File: config.mk
export PLATFORM = asap7
export DESIGN_NAME = dmem_requester_flat
export DESIGN_NICKNAME = d
export VERILOG_FILES = /design/src/rtl/dmem_pkg.sv /design/src/rtl/dmem_requester_if.sv /design/src/rtl/dmem_requester.sv /design/src/flat_wrapper.sv
export SDC_FILE = /design/constraint.sdc
export NUM_CORES = 1
export LEC_CHECK = 0
export BUFFER_PORTS_ARGS = -buffer_cell BUFx2_ASAP7_75t_R
export CAP_MARGIN = 10
export CORE_MARGIN = 1.2
export CORE_UTILIZATION = 47
export CORNER = BC
export CTS_BUF_LIST = BUFx8_ASAP7_75t_R
export DETAILED_ROUTE_END_ITERATION = 8
export PLACE_DENSITY = 0.92
export REMOVE_ABC_BUFFERS = 1
export SETUP_SLACK_MARGIN = 5.0
export SLEW_MARGIN = 30
export SYNTH_ARGS = -nofsm -noshare
export SYNTH_HDL_FRONTEND = slang
export SYNTH_SLANG_ARGS = --single-unit
File: constraint.sdc
# times in ps, capacitances in fF
create_clock -name clk -period 180 [get_ports clk]
set_input_delay 27 -clock clk [delete_from_list [all_inputs] [get_ports clk]]
set_output_delay 27 -clock clk [all_outputs]
set_load 5 [all_outputs]
File: src/rtl/dmem_pkg.sv
// Shared definitions for the data-memory requester and its memory model.
// State encoding, memory window constants and access direction codes.
package dmem_pkg;

  typedef enum logic [1:0] {
    S_IDLE  = 2'd0,
    S_ISSUE = 2'd1,
    S_WAIT  = 2'd2,
    S_RESP  = 2'd3
  } state_t;

  localparam int unsigned DMEM_BASE  = 4096;
  localparam int unsigned DMEM_DEPTH = 16;

  localparam logic RW_READ  = 1'b0;
  localparam logic RW_WRITE = 1'b1;

  // 33-bit bound so base+depth can never wrap
  function automatic logic in_range(
    input logic [31:0] a,
    input int unsigned base,
    input int unsigned depth
  );
    logic [32:0] lo;
    logic [32:0] hi;
    lo = {1'b0, base};
    hi = lo + {1'b0, depth};
    return ({1'b0, a} >= lo) && ({1'b0, a} < hi);
  endfunction

endpackage

File: src/rtl/dmem_requester_if.sv
// Requester-to-data-memory strobe/ready bus.
// master = requester side, slave = memory side.
interface dmem_requester_if;
  import dmem_pkg::*;

  logic        mem_valid;
  logic        mem_rw;
  logic [31:0] mem_addr;
  logic [31:0] mem_wr_data;
  logic [31:0] mem_rd_data;
  logic        mem_ready;

  modport master (
    output mem_valid,
    output mem_rw,
    output mem_addr,
    output mem_wr_data,
    input  mem_rd_data,
    input  mem_ready
  );

  modport slave (
    input  mem_valid,
    input  mem_rw,
    input  mem_addr,
    input  mem_wr_data,
    output mem_rd_data,
    output mem_ready
  );

endinterface

File: src/rtl/dmem_requester.sv
// MEM-stage initiator: one load/store at a time to the data memory,
// with range check, ready timeout and saturating error counter.
module dmem_requester
  import dmem_pkg::*;
#(
  parameter int unsigned ADDR_BASE  = DMEM_BASE,
  parameter int unsigned ADDR_DEPTH = DMEM_DEPTH,
  parameter int unsigned TIMEOUT    = 8
) (
  input  logic        clk,
  input  logic        rst_n,
  input  logic        i_req_valid,
  input  logic        i_req_rw,
  input  logic [31:0] i_req_addr,
  input  logic [31:0] i_req_wr_data,
  output logic        o_stall,
  output logic        o_resp_valid,
  output logic        o_resp_err,
  output logic [31:0] o_resp_rd_data,
  output logic [7:0]  o_err_count,
  dmem_requester_if.master mem
);

  localparam int CW = $clog2(TIMEOUT + 1);

  state_t        r_state;
  state_t        w_next;
  logic [CW-1:0] r_tcnt;
  logic [CW-1:0] w_tcnt_d;
  logic [CW-1:0] w_tcnt_inc;
  logic          w_in_range;
  logic          w_issue;
  logic          w_ok;
  logic          w_err_go;
  logic          w_is_load;

  logic          r_mem_valid;
  logic          r_mem_rw;
  logic [31:0]   r_mem_addr;
  logic [31:0]   r_mem_wr_data;
  logic          r_resp_valid;
  logic          r_resp_err;
  logic [31:0]   r_resp_rd_data;
  logic [7:0]    r_err_cnt;

  assign w_in_range = in_range(i_req_addr, ADDR_BASE, ADDR_DEPTH);
  assign w_tcnt_inc = r_tcnt + CW'(1);
  assign w_is_load  = (r_mem_rw != RW_WRITE);

  always_ff @(posedge clk or negedge rst_n) begin
    if (!rst_n) r_state <= S_IDLE;
    else        r_state <= w_next;
  end

  always_comb begin
    w_next   = r_state;
    w_tcnt_d = r_tcnt;
    w_issue  = 1'b0;
    w_ok     = 1'b0;
    w_err_go = 1'b0;
    unique case (r_state)
      S_IDLE: begin
        if (i_req_valid) begin
          if (w_in_range) begin
            w_next  = S_ISSUE;
            w_issue = 1'b1;
          end else begin
            w_next   = S_RESP;
            w_err_go = 1'b1;
          end
        end
      end
      S_ISSUE: begin
        w_next   = S_WAIT;
        w_tcnt_d = '0;
      end
      S_WAIT: begin
        if (mem.mem_ready) begin
          w_next = S_RESP;
          w_ok   = 1'b1;
        end else begin
          w_tcnt_d = w_tcnt_inc;
          if (w_tcnt_inc == CW'(TIMEOUT)) begin
            w_next   = S_RESP;
            w_err_go = 1'b1;
          end
        end
      end
      S_RESP:  w_next = S_IDLE;
      default: w_next = S_IDLE;
    endcase
  end

  always_ff @(posedge clk or negedge rst_n) begin
    if (!rst_n) begin
      r_mem_valid    <= 1'b0;
      r_mem_rw       <= RW_READ;
      r_mem_addr     <= '0;
      r_mem_wr_data  <= '0;
      r_resp_valid   <= 1'b0;
      r_resp_err     <= 1'b0;
      r_resp_rd_data <= '0;
      r_err_cnt      <= '0;
      r_tcnt         <= '0;
    end else begin
      r_mem_valid  <= w_issue;
      r_resp_valid <= w_ok | w_err_go;
      r_resp_err   <= w_err_go;
      r_tcnt       <= w_tcnt_d;
      if (w_issue) begin
        r_mem_rw      <= i_req_rw;
        r_mem_addr    <= i_req_addr;
        r_mem_wr_data <= i_req_wr_data;
      end
      if (w_ok && w_is_load)
        r_resp_rd_data <= mem.mem_rd_data;
      if (w_err_go && r_err_cnt != 8'hFF)
        r_err_cnt <= r_err_cnt + 8'd1;
    end
  end

  assign o_stall = (r_state == S_IDLE && i_req_valid)
                 || r_state == S_ISSUE
                 || r_state == S_WAIT;

  assign o_resp_valid   = r_resp_valid;
  assign o_resp_err     = r_resp_err;
  assign o_resp_rd_data = r_resp_rd_data;
  assign o_err_count    = r_err_cnt;

  assign mem.mem_valid   = r_mem_valid;
  assign mem.mem_rw      = r_mem_rw;
  assign mem.mem_addr    = r_mem_addr;
  assign mem.mem_wr_data = r_mem_wr_data;

endmodule

File: src/flat_wrapper.sv
// flat-port wrapper written by rule: the top's interface ports become plain ports
module dmem_requester_flat import dmem_pkg::*;
#(
  parameter int unsigned ADDR_BASE  = DMEM_BASE,
  parameter int unsigned ADDR_DEPTH = DMEM_DEPTH,
  parameter int unsigned TIMEOUT    = 8
)
  (clk, rst_n, i_req_valid, i_req_rw, i_req_addr, i_req_wr_data, o_stall, o_resp_valid, o_resp_err, o_resp_rd_data, o_err_count, mem_mem_valid, mem_mem_rw, mem_mem_addr, mem_mem_wr_data, mem_mem_rd_data, mem_mem_ready);
  dmem_requester_if mem_i ();
  input  logic clk;
  input  logic rst_n;
  input  logic i_req_valid;
  input  logic i_req_rw;
  input  logic [31:0] i_req_addr;
  input  logic [31:0] i_req_wr_data;
  output logic o_stall;
  output logic o_resp_valid;
  output logic o_resp_err;
  output logic [31:0] o_resp_rd_data;
  output logic [7:0] o_err_count;
  output wire logic [$bits(mem_i.mem_valid)-1:0] mem_mem_valid;
  output wire logic [$bits(mem_i.mem_rw)-1:0] mem_mem_rw;
  output wire logic [$bits(mem_i.mem_addr)-1:0] mem_mem_addr;
  output wire logic [$bits(mem_i.mem_wr_data)-1:0] mem_mem_wr_data;
  input wire logic [$bits(mem_i.mem_rd_data)-1:0] mem_mem_rd_data;
  input wire logic [$bits(mem_i.mem_ready)-1:0] mem_mem_ready;
  assign mem_mem_valid = mem_i.mem_valid;
  assign mem_mem_rw = mem_i.mem_rw;
  assign mem_mem_addr = mem_i.mem_addr;
  assign mem_mem_wr_data = mem_i.mem_wr_data;
  assign mem_i.mem_rd_data = mem_mem_rd_data;
  assign mem_i.mem_ready = mem_mem_ready;
  dmem_requester #(.ADDR_BASE(ADDR_BASE), .ADDR_DEPTH(ADDR_DEPTH), .TIMEOUT(TIMEOUT)) u_core (.clk(clk), .rst_n(rst_n), .i_req_valid(i_req_valid), .i_req_rw(i_req_rw), .i_req_addr(i_req_addr), .i_req_wr_data(i_req_wr_data), .o_stall(o_stall), .o_resp_valid(o_resp_valid), .o_resp_err(o_resp_err), .o_resp_rd_data(o_resp_rd_data), .o_err_count(o_err_count), .mem(mem_i));
endmodule
==> insert_results.sql, run 1 <==
INSERT INTO impl_metrics (metric_group, metric, value, unit) VALUES
('status', 'status', 'finished with violations', ''),
('status', 'failing_checks', 'setup timing', ''),
('route', 'drt-pass1-iter-count', '4', ''),
('route', 'wire_length_per_cell', '1.888', 'um'),
('floorplanning', 'fp.dieArea', '218.1', 'sq um'),
('worst_setup_path', 'worst-path-buf-inv', '3', ''),
('synth', 'synthesis.area_per_instance', '0.1474', 'sq um'),
('worst_setup_path', 'critPathTopFamily', 'simple AND/OR/NAND/NOR gates', ''),
('route', 'routed-via-count', '6114', ''),
('timing', 'period_needed', '193.1', 'ps'),
('worst_setup_path', 'r2r_cells', '6', ''),
('placed_design', 'hpwl', '1286', 'um'),
('worst_setup_path', 'setup_cp_type', 'register to register', ''),
('clock_network', 'cts.path.max_buffers', '2', ''),
('worst_setup_path', 'rr_endpoint', 'u_core.mem.mem_wr_data[3]$_DFFE_PN0P_', ''),
('route', 'drtAntennaViolNets', '0', ''),
('worst_setup_path', 'worst_setup_path_endpoint', 'u_core.mem.mem_wr_data[3]$_DFFE_PN0P_', ''),
('timing', 'timing.final.hold_violations', '0', ''),
('floorplanning', 'design.portCount', '210', ''),
('power_and_ir_drop', 'power', '3.752', 'mW'),
('timing', 'max_freq', '5178', 'MHz'),
('synth', 'synth-seq-area-share', '60.10', '%'),
('final_layout', 'layout-drive-gt1-share', '51.69', '%'),
('timing', 'worst_pin_slew', '79.94', 'ps'),
('worst_setup_path', 'cp_required', '212', 'ps'),
('floorplanning', 'die_extent_in_x', '14.77', 'um'),
('synth', 'yosys_register_bits', '114', ''),
('timing', 'slew_viol_final', '0', ''),
('power_and_ir_drop', 'cellLeakagePower', '60.85', 'nW'),
('timing', 'unrepaired_setup_endpoints_after_global_routing', 'true', ''),
('clock_network', 'worstSkewPairLatency', '46', 'ps'),
('worst_setup_path', 'critical-path-max-stage-delay', '51', 'ps'),
('worst_setup_path', 'crit_path_start_kind', 'register', ''),
('worst_setup_path', 'regToRegSetupSlack', '-13', 'ps'),
('global_route', 'first_global_vias', '6007', ''),
('floorplanning', 'die_h', '14.77', 'um'),
('worst_setup_path', 'cp.depth', '6', ''),
('final_layout', 'diodes', '0', ''),
('route', 'via_per_inst', '5.913', ''),
('worst_setup_path', 'timing.critical_path.arrival', '225', 'ps'),
('route', 'total_wirelength_of_the_detailed_routed_design', '1952', 'um'),
('min_path', 'hold_path.class', 'input port to asynchronous set/reset pin', ''),
('worst_setup_path', 'rr_startpoint', 'u_core.r_state[1]$_DFFE_PN0P_', ''),
('placed_design', 'placement.io_buffers', '209', ''),
('worst_setup_path', 'path_cells', 'AND3x1, INVx1, OR4x2, INVx4, BUFx6f, AO21x1', ''),
('power_and_ir_drop', 'power-per-cell-area', '33530', 'nW/um^2'),
('timing', 'setup_slack', '-13.12', 'ps'),
('synth', 'syn_area', '71.91', 'sq um'),
('flow_run', 'maxCapViolCount', '0', ''),
('clock_network', 'numCtsBuffers', '17', ''),
('floorplanning', 'core', '149.6', 'sq um'),
('synth', 'synth_cells', '488', ''),
('timing', 'setup_viol', '93', ''),
('synth', 'warnings_synthesis', '1', ''),
('global_route', 'grt_start_max_net_pins', '36', ''),
('final_layout', 'finalNetCount', '1035', ''),
('placed_design', 'dpl-instance-area', '96.58', 'sq um'),
('clock_network', 'path_clk_slew', '10', 'ps'),
('clock_network', 'root_buffer', 'BUFx8_ASAP7_75t_R', ''),
('placed_design', 'preCtsSetupSlack', '-38.59', 'ps'),
('floorplanning', 'starting_density_of_the_core', '48.07', '%'),
('floorplanning', 'total_number_of_placement_rows', '45', ''),
('worst_setup_path', 'endpoint_kind', 'register', ''),
('synth', 'synth.distinct_cells', '27', ''),
('power_and_ir_drop', 'ir_worst_vdd', '11.56', 'mV'),
('placed_design', 'finalWeightedCongestion', '0.5620', ''),
('route', 'route.detailed.drc', '0', ''),
('worst_setup_path', 'critical_path.slowest_cell', 'DFFASRHQNx1_ASAP7_75t_R', ''),
('timing', 'whs', '2.390', 'ps'),
('global_route', 'grt_first_pass_wirelength', '2913', 'um'),
('clock_network', 'cts.sink_count', '114', '');
## sequential cells by signal, indices dropped and copies added, names as in the netlist
name and cells:
u_core.mem.mem_addr 32, u_core.mem.mem_wr_data 32, u_core.o_resp_rd_data 32, u_core.o_err_count 8
u_core.r_tcnt 4, u_core.r_state 2, u_core.mem.mem_rw 1, u_core.mem.mem_valid 1
u_core.o_resp_err 1, u_core.o_resp_valid 1
## routing by layer
layer	track usage, %	vias to the layer above	routed length (um)
M7	0.1335	-	3
M6	0.02971	2	0
M5	4.624	2	130
M4	4.870	136	263
M3	22.30	537	963
M2	21.06	3178	590
M1	-	2259	-
## synth_stat cells
master                     n  area share, %
INVx1_ASAP7_75t_R        119            7.2
AOI211x1_ASAP7_75t_R       1           0.24
BUFx4f_ASAP7_75t_R         3           0.49
AND5x1_ASAP7_75t_R         1           0.16
OA211x2_ASAP7_75t_R        4           0.65
BUFx2_ASAP7_75t_R         15            1.5
OR5x1_ASAP7_75t_R          5           0.81
OR4x1_ASAP7_75t_R          9            1.3
BUFx6f_ASAP7_75t_R         2           0.41
NAND2x1_ASAP7_75t_R        2           0.24
AND2x2_ASAP7_75t_R        66            8.0
OR3x1_ASAP7_75t_R          4           0.49
OA22x2_ASAP7_75t_R         1           0.20
AO32x1_ASAP7_75t_R         2           0.32
AO22x1_ASAP7_75t_R         1           0.18
BUFx3_ASAP7_75t_R          3           0.36
NOR2x1_ASAP7_75t_R        35            4.3
INVx2_ASAP7_75t_R          1          0.081
OAI21x1_ASAP7_75t_R        4           0.65
OA21x2_ASAP7_75t_R         6           0.85
OR2x2_ASAP7_75t_R          3           0.36
XNOR2x2_ASAP7_75t_R        5            1.1
AO21x1_ASAP7_75t_R        74            9.0
AOI21x1_ASAP7_75t_R        1           0.16
AND3x1_ASAP7_75t_R         6           0.73
DFFASRHQNx1_ASAP7_75t_R  114             60
TIEHIx1_ASAP7_75t_R        1          0.061
## cell families (layout without fill, tap and decap cells)
| group | Yosys count | count (layout) | share of synthesized area, % |
|---|---|---|---|
| buf+inv | 143 | 485 | 10.10 |
| simple gates | 131 | 132 | 16.36 |
| flops | 114 | 114 | 60.10 |
| compound gates | 94 | 94 | 12.27 |
| xor+xnor | 5 | 5 | 1.115 |
| other cells | 1 | 114 | 0.06083 |
## worst reg2reg max path: cells and delay by family, from the launching register on
kind / cells / stage delay [ps]
AND/OR/NAND/NOR: 2 / 66
flip-flops: 1 / 51
buffers and inverters: 3 / 44
AO/OA/AOI/OAI: 1 / 18
## through the flow
| step | cells | utilization, % |
|---|---|---|
| 6_report | 1034 | 74.81 |
| 2_1_floorplan | 578 | - |
| 5_1_grt | 1034 | 74.81 |
| 3_3_place_gp | 915 | 64.56 |
| 4_1_cts | 1028 | 72.95 |
| 3_5_place_dp | 915 | 64.56 |
## repair_timing
item                                    4_1_cts  5_1_grt
pin swaps                                     9       17
hold endpoints to repair                     86        0
cloned                                       10        2
endpoints found under the setup margin      108      108
gates resized for setup                      42       42
setup buffers                                 4        4
hold buffers                                 70        0
## layout make-up
type | instances | area [sq um]
repair buffers | 336 | 27.64
well taps | 90 | 2.624
flip-flops and latches | 114 | 43.22
inverters | 120 | 5.336
clock inverters | 6 | 0.3645
multi-input cells | 231 | 23.72
tie cells | 114 | 4.986
clock buffers | 23 | 4.024
fillers | 658 | 37.67
## placed cells by master, fill, tap and decap left out, types with 6 or more instances in the layout
master / instances
INVx1_ASAP7_75t_R: 117
INVx2_ASAP7_75t_R: 6
AO21x1_ASAP7_75t_R: 74
BUFx12f_ASAP7_75t_R: 7
BUFx8_ASAP7_75t_R: 23
BUFx3_ASAP7_75t_R: 32
BUFx2_ASAP7_75t_R: 278
OA21x2_ASAP7_75t_R: 6
DFFASRHQNx1_ASAP7_75t_R: 114
AND2x2_ASAP7_75t_R: 65
OR4x1_ASAP7_75t_R: 8
TIEHIx1_ASAP7_75t_R: 114
BUFx6f_ASAP7_75t_R: 18
NOR2x2_ASAP7_75t_R: 30
## report_power, final
| group | internal, mW | switching (mW) | total [mW] |
|---|---|---|---|
| Combinational | 0.798 | 0.862 | 1.66 |
| Sequential | 0.964 | 0.187 | 1.15 |
| Clock | 0.583 | 0.358 | 0.941 |
| Total | 2.35 | 1.41 | 3.75 |
## how the worst min path moves through the flow
stage	start	end	slack (ps)	cells after the start
after floorplan	rst_n	u_core.mem.mem_addr[0]$_DFFE_PN0P_	10	0
final	rst_n	u_core.o_resp_rd_data[14]$_DFFE_PN0P_	2	2
after CTS	rst_n	u_core.o_resp_rd_data[11]$_DFFE_PN0P_	3	2
after global routing	rst_n	u_core.o_resp_rd_data[4]$_DFFE_PN0P_	2	2
after detailed placement	u_core.mem.mem_addr[12]$_DFFE_PN0P_	u_core.mem.mem_addr[12]$_DFFE_PN0P_	38	1
after global placement	u_core.mem.mem_addr[12]$_DFFE_PN0P_	u_core.mem.mem_addr[12]$_DFFE_PN0P_	38	1
No activity file was read; power rests on OpenSTA's default activity.
==> run 2, diff against run 1 <==
==> constraint.sdc (replaced) <==
# times in ps, capacitances in fF
create_clock -name clk -period 180 [get_ports clk]
set_input_delay 18 -clock clk [delete_from_list [all_inputs] [get_ports clk]]
set_output_delay 18 -clock clk [all_outputs]
set_load 5 [all_outputs]
==> run 2 against run 1 <==
  * The run still ends with setup timing unresolved
  * Utilization grew 2.9 points
  * Non-clock buffer count grew 69
  * Wire length grew 7.9%
  * Register-to-register slack gained 2 ps
  * Clock power grew 2.7%
  * Clock skew grew 0.26 ps
==> insert_results.sql, run 2 (synthesis results as in run 1) <==
INSERT INTO impl_metrics (metric_group, metric, value, unit) VALUES
('clock_network', 'worstSkewPairLatency', '46', 'ps'),
('final_layout', 'diodes', '0', ''),
('status', 'failing_checks', 'setup timing', ''),
('worst_setup_path', 'worst-path-buf-inv', '2', ''),
('final_layout', 'layout-area-overhead-vs-synth', '61.68', '%'),
('placed_design', 'place_inst', '914', ''),
('route', 'drt_iter0_markers', '164', ''),
('floorplanning', 'design.portCount', '210', ''),
('timing', 'setup_viol', '102', ''),
('clock_network', 'root_buffer', 'BUFx8_ASAP7_75t_R', ''),
('power_and_ir_drop', 'ir_worst_vdd', '11.53', 'mV'),
('route', 'drt-pass1-iter-count', '4', ''),
('worst_setup_path', 'crit_path_start_kind', 'register', ''),
('final_layout', 'multi_input_comb_area', '23.37', 'sq um'),
('floorplanning', 'die_extent_in_x', '14.77', 'um'),
('final_layout', 'nFillCells', '577', ''),
('route', 'drtAntennaViolNets', '0', ''),
('power_and_ir_drop', 'p_int', '2.381', 'mW'),
('timing', 'slew_viol_final', '0', ''),
('clock_network', 'cts.path.max_buffers', '2', ''),
('timing', 'period_needed', '191.0', 'ps'),
('timing', 'setup_slack', '-10.97', 'ps'),
('final_layout', 'final_common_cell', 'BUFx2_ASAP7_75t_R', ''),
('worst_setup_path', 'timing.critical_path.arrival', '231', 'ps'),
('global_route', 'first_global_vias', '6439', ''),
('timing', 'timing.clock.skew', '2.576', 'ps'),
('status', 'status', 'finished with violations', ''),
('clock_network', 'path_clk_slew', '10', 'ps'),
('global_route', 'groute.layer.m3.usage', '25.30', '%'),
('flow_run', 'maxCapViolCount', '0', ''),
('global_route', 'use_m2', '21.25', '%'),
('power_and_ir_drop', 'switching_power', '1.415', 'mW'),
('worst_setup_path', 'setup_cp_type', 'register to register', ''),
('global_route', 'groute.usage.overall', '11.41', '%'),
('clock_network', 'numCtsBuffers', '17', ''),
('global_route', 'overflow', '0', ''),
('final_layout', 'layout-drive-gt1-share', '54.04', '%'),
('route', 'total_wirelength_of_the_detailed_routed_design', '2106', 'um'),
('worst_setup_path', 'r2r_cells', '6', ''),
('worst_setup_path', 'critical-path-max-stage-delay', '49', 'ps'),
('power_and_ir_drop', 'cellLeakagePower', '62.70', 'nW'),
('final_layout', 'final-seq-area', '43.22', 'sq um'),
('route', 'route.detailed.drc', '0', ''),
('timing', 'timing.max_slew.rel_slack', '83.54', '%'),
('power_and_ir_drop', 'power-per-cell-area', '32650', 'nW/um^2'),
('power_and_ir_drop', 'p_seq_share', '30.2', '%'),
('timing', 'worst_pin_slew', '52.67', 'ps'),
('floorplanning', 'die_h', '14.77', 'um'),
('timing', 'max_freq', '5236', 'MHz'),
('global_route', 'grt_most_used_layer', 'M3', ''),
('power_and_ir_drop', 'combinational_power_share', '44.4', '%'),
('timing', 'unrepaired_setup_endpoints_after_global_routing', 'true', ''),
('placed_design', 'placement.io_buffers', '209', ''),
('min_path', 'hold_path.class', 'input port to asynchronous set/reset pin', ''),
('clock_network', 'cts_tree', 'built', ''),
('floorplanning', 'total_number_of_placement_rows', '45', ''),
('route', 'routed-via-count', '6473', ''),
('worst_setup_path', 'cp.depth', '6', ''),
('route', 'via_per_inst', '5.863', ''),
('worst_setup_path', 'max_fanout_on_critical_path', '20', ''),
('global_route', 'grt.m4_usage', '4.557', '%'),
('worst_setup_path', 'cp_required', '220', 'ps'),
('floorplanning', 'core', '149.6', 'sq um'),
('global_route', 'grt_first_pass_wirelength', '3125', 'um'),
('clock_network', 'htree_levels', '4', ''),
('global_route', 'grt_start_max_net_pins', '32', ''),
('floorplanning', 'starting_density_of_the_core', '48.07', '%'),
('placed_design', 'finalWeightedCongestion', '0.5610', ''),
('final_layout', 'finalNetCount', '1104', ''),
('worst_setup_path', 'endpoint_kind', 'register', ''),
('power_and_ir_drop', 'power_switching_share', '37.28', '%'),
('placed_design', 'dpl-instance-area', '96.49', 'sq um'),
('worst_setup_path', 'critical_path.slowest_cell', 'DFFASRHQNx1_ASAP7_75t_R', ''),
('timing', 'timing.final.hold_violations', '0', ''),
('power_and_ir_drop', 'p_clk_share', '25.5', '%'),
('worst_setup_path', 'critPathTopFamily', 'simple AND/OR/NAND/NOR gates', ''),
('final_layout', 'post-route-cell-area', '116.3', 'sq um'),
('route', 'wire_length_per_cell', '1.908', 'um'),
('worst_setup_path', 'path_cells', 'AND3x1, INVx1, OR4x2, BUFx12f, AND2x2, AO21x1', ''),
('timing', 'period_share', '106.1', '%'),
('placed_design', 'hpwl', '1278', 'um'),
('final_layout', 'stdcell_count', '1104', ''),
('floorplanning', 'fp.dieArea', '218.1', 'sq um'),
('final_layout', 'layout_common_cells', '349 x BUFx2_ASAP7_75t_R, 120 x INVx1_ASAP7_75t_R, 114 x DFFASRHQNx1_ASAP7_75t_R, 114 x TIEHIx1_ASAP7_75t_R, 74 x AO21x1_ASAP7_75t_R', ''),
('clock_network', 'cts.sink_count', '114', '');
run 2: changes by cell type in the layout (fill, tap and decap cells not counted), moves of 2 or more:
| cell | change |
|---|---|
| BUFx2_ASAP7_75t_R | +71 |
| BUFx3_ASAP7_75t_R | +4 |
| BUFx6f_ASAP7_75t_R | -8 |
| INVx1_ASAP7_75t_R | +3 |
| INVx2_ASAP7_75t_R | -2 |
| NOR2x1_ASAP7_75t_R | +7 |
| NOR2x2_ASAP7_75t_R | -7 |
run 2: worst paths after layout:
kind	from	endpoint	slack (ps)
worst max register to register	u_core.r_state[1]$_DFFE_PN0P_	u_core.mem.mem_wr_data[18]$_DFFE_PN0P_	-11
min in group clk	i_req_wr_data[28]	u_core.mem.mem_wr_data[28]$_DFFE_PN0P_	8
worst min register to register	u_core.mem.mem_addr[12]$_DFFE_PN0P_	u_core.mem.mem_addr[12]$_DFFE_PN0P_	40
worst max-delay path	u_core.r_state[1]$_DFFE_PN0P_	u_core.mem.mem_wr_data[18]$_DFFE_PN0P_	-11
max in group asynchronous	rst_n	u_core.o_err_count[3]$_DFFE_PN0P_	153
worst min-delay path	rst_n	u_core.o_resp_rd_data[31]$_DFFE_PN0P_	3
run 2: layer usage:
layer / up-vias / wire (um)
M6: 0 / 0
M4: 164 / 266
M1: 2398 / -
M5: 0 / 160
M7: - / 0
M3: 571 / 1090
M2: 3340 / 588
run 2: worst register-to-register path, delay by kind of cell, from the launching register on:
family	cells	stage delay, ps
and+or+nand+nor	3	94
DFF	1	49
AOI/OAI and AO/OA	1	17
buffers and inverters	2	26
run 2: area by class of cell:
type | instances | share of cell area, %
sequential | 114 | 37.17
tie | 114 | 4.289
tap | 90 | 2.257
clock inverter | 6 | 0.3010
timing repair buffer | 405 | 27.72
multi-input combinational | 231 | 20.10
clock buffer | 24 | 3.612
inverter | 120 | 4.552
run 2: metrics by stage:
step	worst slack [ps]	hold WS (ps)	power, mW	setup TNS [ps]	util, %
2_1_floorplan	-198.5	1.097	2.013	-14167	-
3_3_place_gp	-24.86	24.86	2.432	-1448	64.50
3_5_place_dp	-25.83	25.54	2.449	-1595	64.50
4_1_cts	-8.035	4.738	3.603	-332.6	76.25
5_1_grt	-13.14	4.894	3.887	-930.6	77.72
6_report	-10.97	3.353	3.796	-569.7	77.72
run 2: timing repair:
| action | 4_1_cts | 5_1_grt |
|---|---|---|
| resized for setup | 33 | 30 |
| hold buffers | 141 | 0 |
| setup buffers | 4 | 4 |
| gates cloned | 8 | 3 |
| setup endpoints to repair | 108 | 108 |
| pin swaps | 26 | 11 |
| endpoints found under the hold margin | 79 | 0 |
run 2: power by group through the flow:
stage,registers [mW],logic (mW),clock network [mW]
finish,1.15,1.68,0.966
global route,1.15,1.74,0.999
CTS,1.10,1.54,0.968
detailed placement,1.11,1.33,0
global placement,1.11,1.32,0
floorplan,1.13,0.882,0
==> run 3, diff against run 2 <==
--- a/config.mk
+++ b/config.mk
@@ -12,7 +12,7 @@
 export CORNER = BC
 export CTS_BUF_LIST = BUFx8_ASAP7_75t_R
 export DETAILED_ROUTE_END_ITERATION = 8
-export PLACE_DENSITY = 0.92
+export PLACE_DENSITY_LB_ADDON = 0.12
 export REMOVE_ABC_BUFFERS = 1
 export SETUP_SLACK_MARGIN = 5.0
 export SLEW_MARGIN = 30
==> run 3 against run 2 <==
  * The run still ends with setup timing unresolved
  * Sequential power is essentially flat
  * Setup slack improved by 1.2 ps
  * Largest cell class unchanged
  * Final cell count up 0.18%
  * Non-clock buffer count unchanged
  * Highest routed layer unchanged
  * Combinational power decreased by 4%
==> insert_results.sql, run 3 (synthesis results as in run 1) <==
INSERT INTO impl_metrics (metric_group, metric, value, unit) VALUES
('status', 'status', 'finished with violations', ''),
('status', 'failing_checks', 'setup timing', ''),
('placed_design', 'preCtsSetupSlack', '-24.75', 'ps'),
('worst_setup_path', 'max_fanout_on_critical_path', '16', ''),
('route', 'drt_iter0_markers', '113', ''),
('clock_network', 'cts.path.max_buffers', '2', ''),
('worst_setup_path', 'worst-path-buf-inv', '3', ''),
('timing', 'period_needed', '189.7', 'ps'),
('timing', 'setup_slack', '-9.725', 'ps'),
('floorplanning', 'die_h', '14.77', 'um'),
('worst_setup_path', 'path_cells', 'AND3x1, INVx1, OR4x2, BUFx12f, BUFx12f, NAND2x1', ''),
('timing', 'setup_viol', '98', ''),
('global_route', 'grt_first_pass_wirelength', '2937', 'um'),
('final_layout', 'fin_util', '77.65', '%'),
('route', 'detailroute.wirelength.m3', '930', 'um'),
('power_and_ir_drop', 'combinational_power_share', '43.7', '%'),
('clock_network', 'cts_tree', 'built', ''),
('route', 'm2_length', '595', 'um'),
('power_and_ir_drop', 'p_clk_share', '25.8', '%'),
('route', 'wire_length_per_cell', '1.663', 'um'),
('clock_network', 'path_clk_slew', '11', 'ps'),
('floorplanning', 'starting_density_of_the_core', '48.07', '%'),
('route', 'drt-pass1-iter-count', '4', ''),
('worst_setup_path', 'critPathTopFamily', 'simple AND/OR/NAND/NOR gates', ''),
('placed_design', 'placement.io_buffers', '209', ''),
('timing', 'period_share', '105.4', '%'),
('placed_design', 'finalWeightedCongestion', '0.5692', ''),
('final_layout', 'layout-area-overhead-vs-synth', '61.54', '%'),
('worst_setup_path', 'endpoint_kind', 'register', ''),
('flow_run', 'maxCapViolCount', '0', ''),
('worst_setup_path', 'timing.critical_path.arrival', '220', 'ps'),
('clock_network', 'cts.sink_count', '114', ''),
('timing', 'timing.clock.skew', '4.113', 'ps'),
('timing', 'timing.final.hold_violations', '0', ''),
('worst_setup_path', 'crit_path_start_kind', 'register', ''),
('worst_setup_path', 'crit_path_frequent_cell', 'BUFx12f_ASAP7_75t_R', ''),
('worst_setup_path', 'critical-path-max-stage-delay', '49', 'ps'),
('final_layout', 'finalNetCount', '1104', ''),
('floorplanning', 'design.portCount', '210', ''),
('timing', 'max_freq', '5271', 'MHz'),
('power_and_ir_drop', 'ir_worst_vdd', '10.87', 'mV'),
('clock_network', 'numCtsBuffers', '17', ''),
('placed_design', 'hpwl', '1264', 'um'),
('min_path', 'hold_path.class', 'input port to asynchronous set/reset pin', ''),
('clock_network', 'root_buffer', 'BUFx8_ASAP7_75t_R', ''),
('final_layout', 'layout-drive-gt1-share', '54.04', '%'),
('floorplanning', 'fp.dieArea', '218.1', 'sq um'),
('floorplanning', 'total_number_of_placement_rows', '45', ''),
('power_and_ir_drop', 'p_int', '2.313', 'mW'),
('route', 'routed-via-count', '6259', ''),
('final_layout', 'final_common_cell', 'BUFx2_ASAP7_75t_R', ''),
('final_layout', 'diodes', '0', ''),
('worst_setup_path', 'critical_path.slowest_cell', 'DFFASRHQNx1_ASAP7_75t_R', ''),
('timing', 'whs', '2.910', 'ps'),
('timing', 'unrepaired_setup_endpoints_after_global_routing', 'true', ''),
('floorplanning', 'die_extent_in_x', '14.77', 'um'),
('route', 'wl_m4', '218', 'um'),
('worst_setup_path', 'cp_required', '211', 'ps'),
('global_route', 'first_global_vias', '6334', ''),
('clock_network', 'worstSkewPairLatency', '48', 'ps'),
('floorplanning', 'core', '149.6', 'sq um'),
('final_layout', 'layout_common_cells', '350 x BUFx2_ASAP7_75t_R, 118 x INVx1_ASAP7_75t_R, 114 x DFFASRHQNx1_ASAP7_75t_R, 114 x TIEHIx1_ASAP7_75t_R, 74 x AO21x1_ASAP7_75t_R', ''),
('route', 'via_per_inst', '5.659', ''),
('route', 'total_wirelength_of_the_detailed_routed_design', '1839', 'um'),
('power_and_ir_drop', 'cellLeakagePower', '62.99', 'nW'),
('global_route', 'groute.usage.overall', '10.64', '%'),
('global_route', 'overflow', '0', ''),
('power_and_ir_drop', 'p_seq_share', '30.5', '%'),
('clock_network', 'htree_levels', '4', ''),
('power_and_ir_drop', 'power_switching_share', '37.28', '%'),
('timing', 'slew_viol_final', '0', ''),
('worst_setup_path', 'setup_cp_type', 'register to register', ''),
('timing', 'worst_pin_slew', '67.61', 'ps'),
('power_and_ir_drop', 'power-per-cell-area', '31750', 'nW/um^2'),
('route', 'route.detailed.drc', '0', ''),
('global_route', 'grt_start_max_net_pins', '27', ''),
('timing', 'timing.max_slew.rel_slack', '78.87', '%'),
('route', 'drtAntennaViolNets', '0', ''),
('power_and_ir_drop', 'switching_power', '1.375', 'mW');
run 3: changes by cell type in the layout (fill, tap and decap cells not counted), sizes merged:
cell | previous run | this run
INV | 126 | 130
BUF | 429 | 427
run 3: what timing repair did:
action | in CTS | in global routing
setup buffers | 3 | 2
hold buffers | 141 | 0
endpoints found under the setup margin | 102 | 108
endpoints found under the hold margin | 90 | 0
resized for setup | 64 | 7
pin swaps | 18 | 31
cloned | 11 | 0
run 3: worst min-delay path, stage by stage:
cell and delay [ps]:
BUFx2_ASAP7_75t_R 10, BUFx2_ASAP7_75t_R 19, BUFx6f_ASAP7_75t_R 21
run 3: layout make-up:
class	instances	area, sq um
Sequential cell	114	43.22
Clock inverter	10	0.6853
Timing Repair Buffer	405	32.28
Tie cell	114	4.986
Tap cell	90	2.624
Fill cell	703	33.43
Inverter	120	5.322
Clock buffer	22	3.849
Multi-Input combinational cell	231	23.20
run 3: worst paths after layout:
path	start	to	slack, ps	cells past startpoint
min	rst_n	u_core.o_resp_rd_data[3]$_DFFE_PN0P_	3	3
max in group asynchronous	rst_n	u_core.o_resp_rd_data[17]$_DFFE_PN0P_	147	3
max reg2reg	u_core.r_state[0]$_DFFE_PN0P_	u_core.mem.mem_addr[12]$_DFFE_PN0P_	-10	6
max	u_core.r_state[0]$_DFFE_PN0P_	u_core.mem.mem_addr[12]$_DFFE_PN0P_	-10	6
min reg2reg	u_core.mem.mem_addr[12]$_DFFE_PN0P_	u_core.mem.mem_addr[12]$_DFFE_PN0P_	39	1
min in group clk	mem_mem_ready	u_core.o_resp_valid$_DFF_PN0_	4	3
run 3: layer usage:
layer	global-route usage [%]	share of wire, %
M7	0	0
M6	0	0
M5	3.780	5.1
M4	4.704	12
M3	22.37	51
M2	21.25	32
run 3: power by group through the flow:
stage	registers (mW)	logic [mW]	clock network, mW
final	1.13	1.61	0.950
after global routing	1.14	1.67	0.995
after CTS	1.12	1.60	0.961
after detailed placement	1.11	1.34	0
after global placement	1.11	1.33	0
after floorplan	1.13	0.882	0
run 3: per-stage QoR:
| step | TNS [ps] | cell area, sq um | total power, mW | std cells |
|---|---|---|---|---|
| 3_5_place_dp | -1218 | 96.69 | 2.453 | 917 |
| 2_1_floorplan | -14167 | 74.85 | 2.013 | 578 |
| 5_1_grt | -927.5 | 116.2 | 3.803 | 1106 |
| 3_3_place_gp | -1101 | 96.69 | 2.438 | 917 |
| 4_1_cts | -407.8 | 115.6 | 3.681 | 1104 |
| 6_report | -449.1 | 116.2 | 3.688 | 1106 |
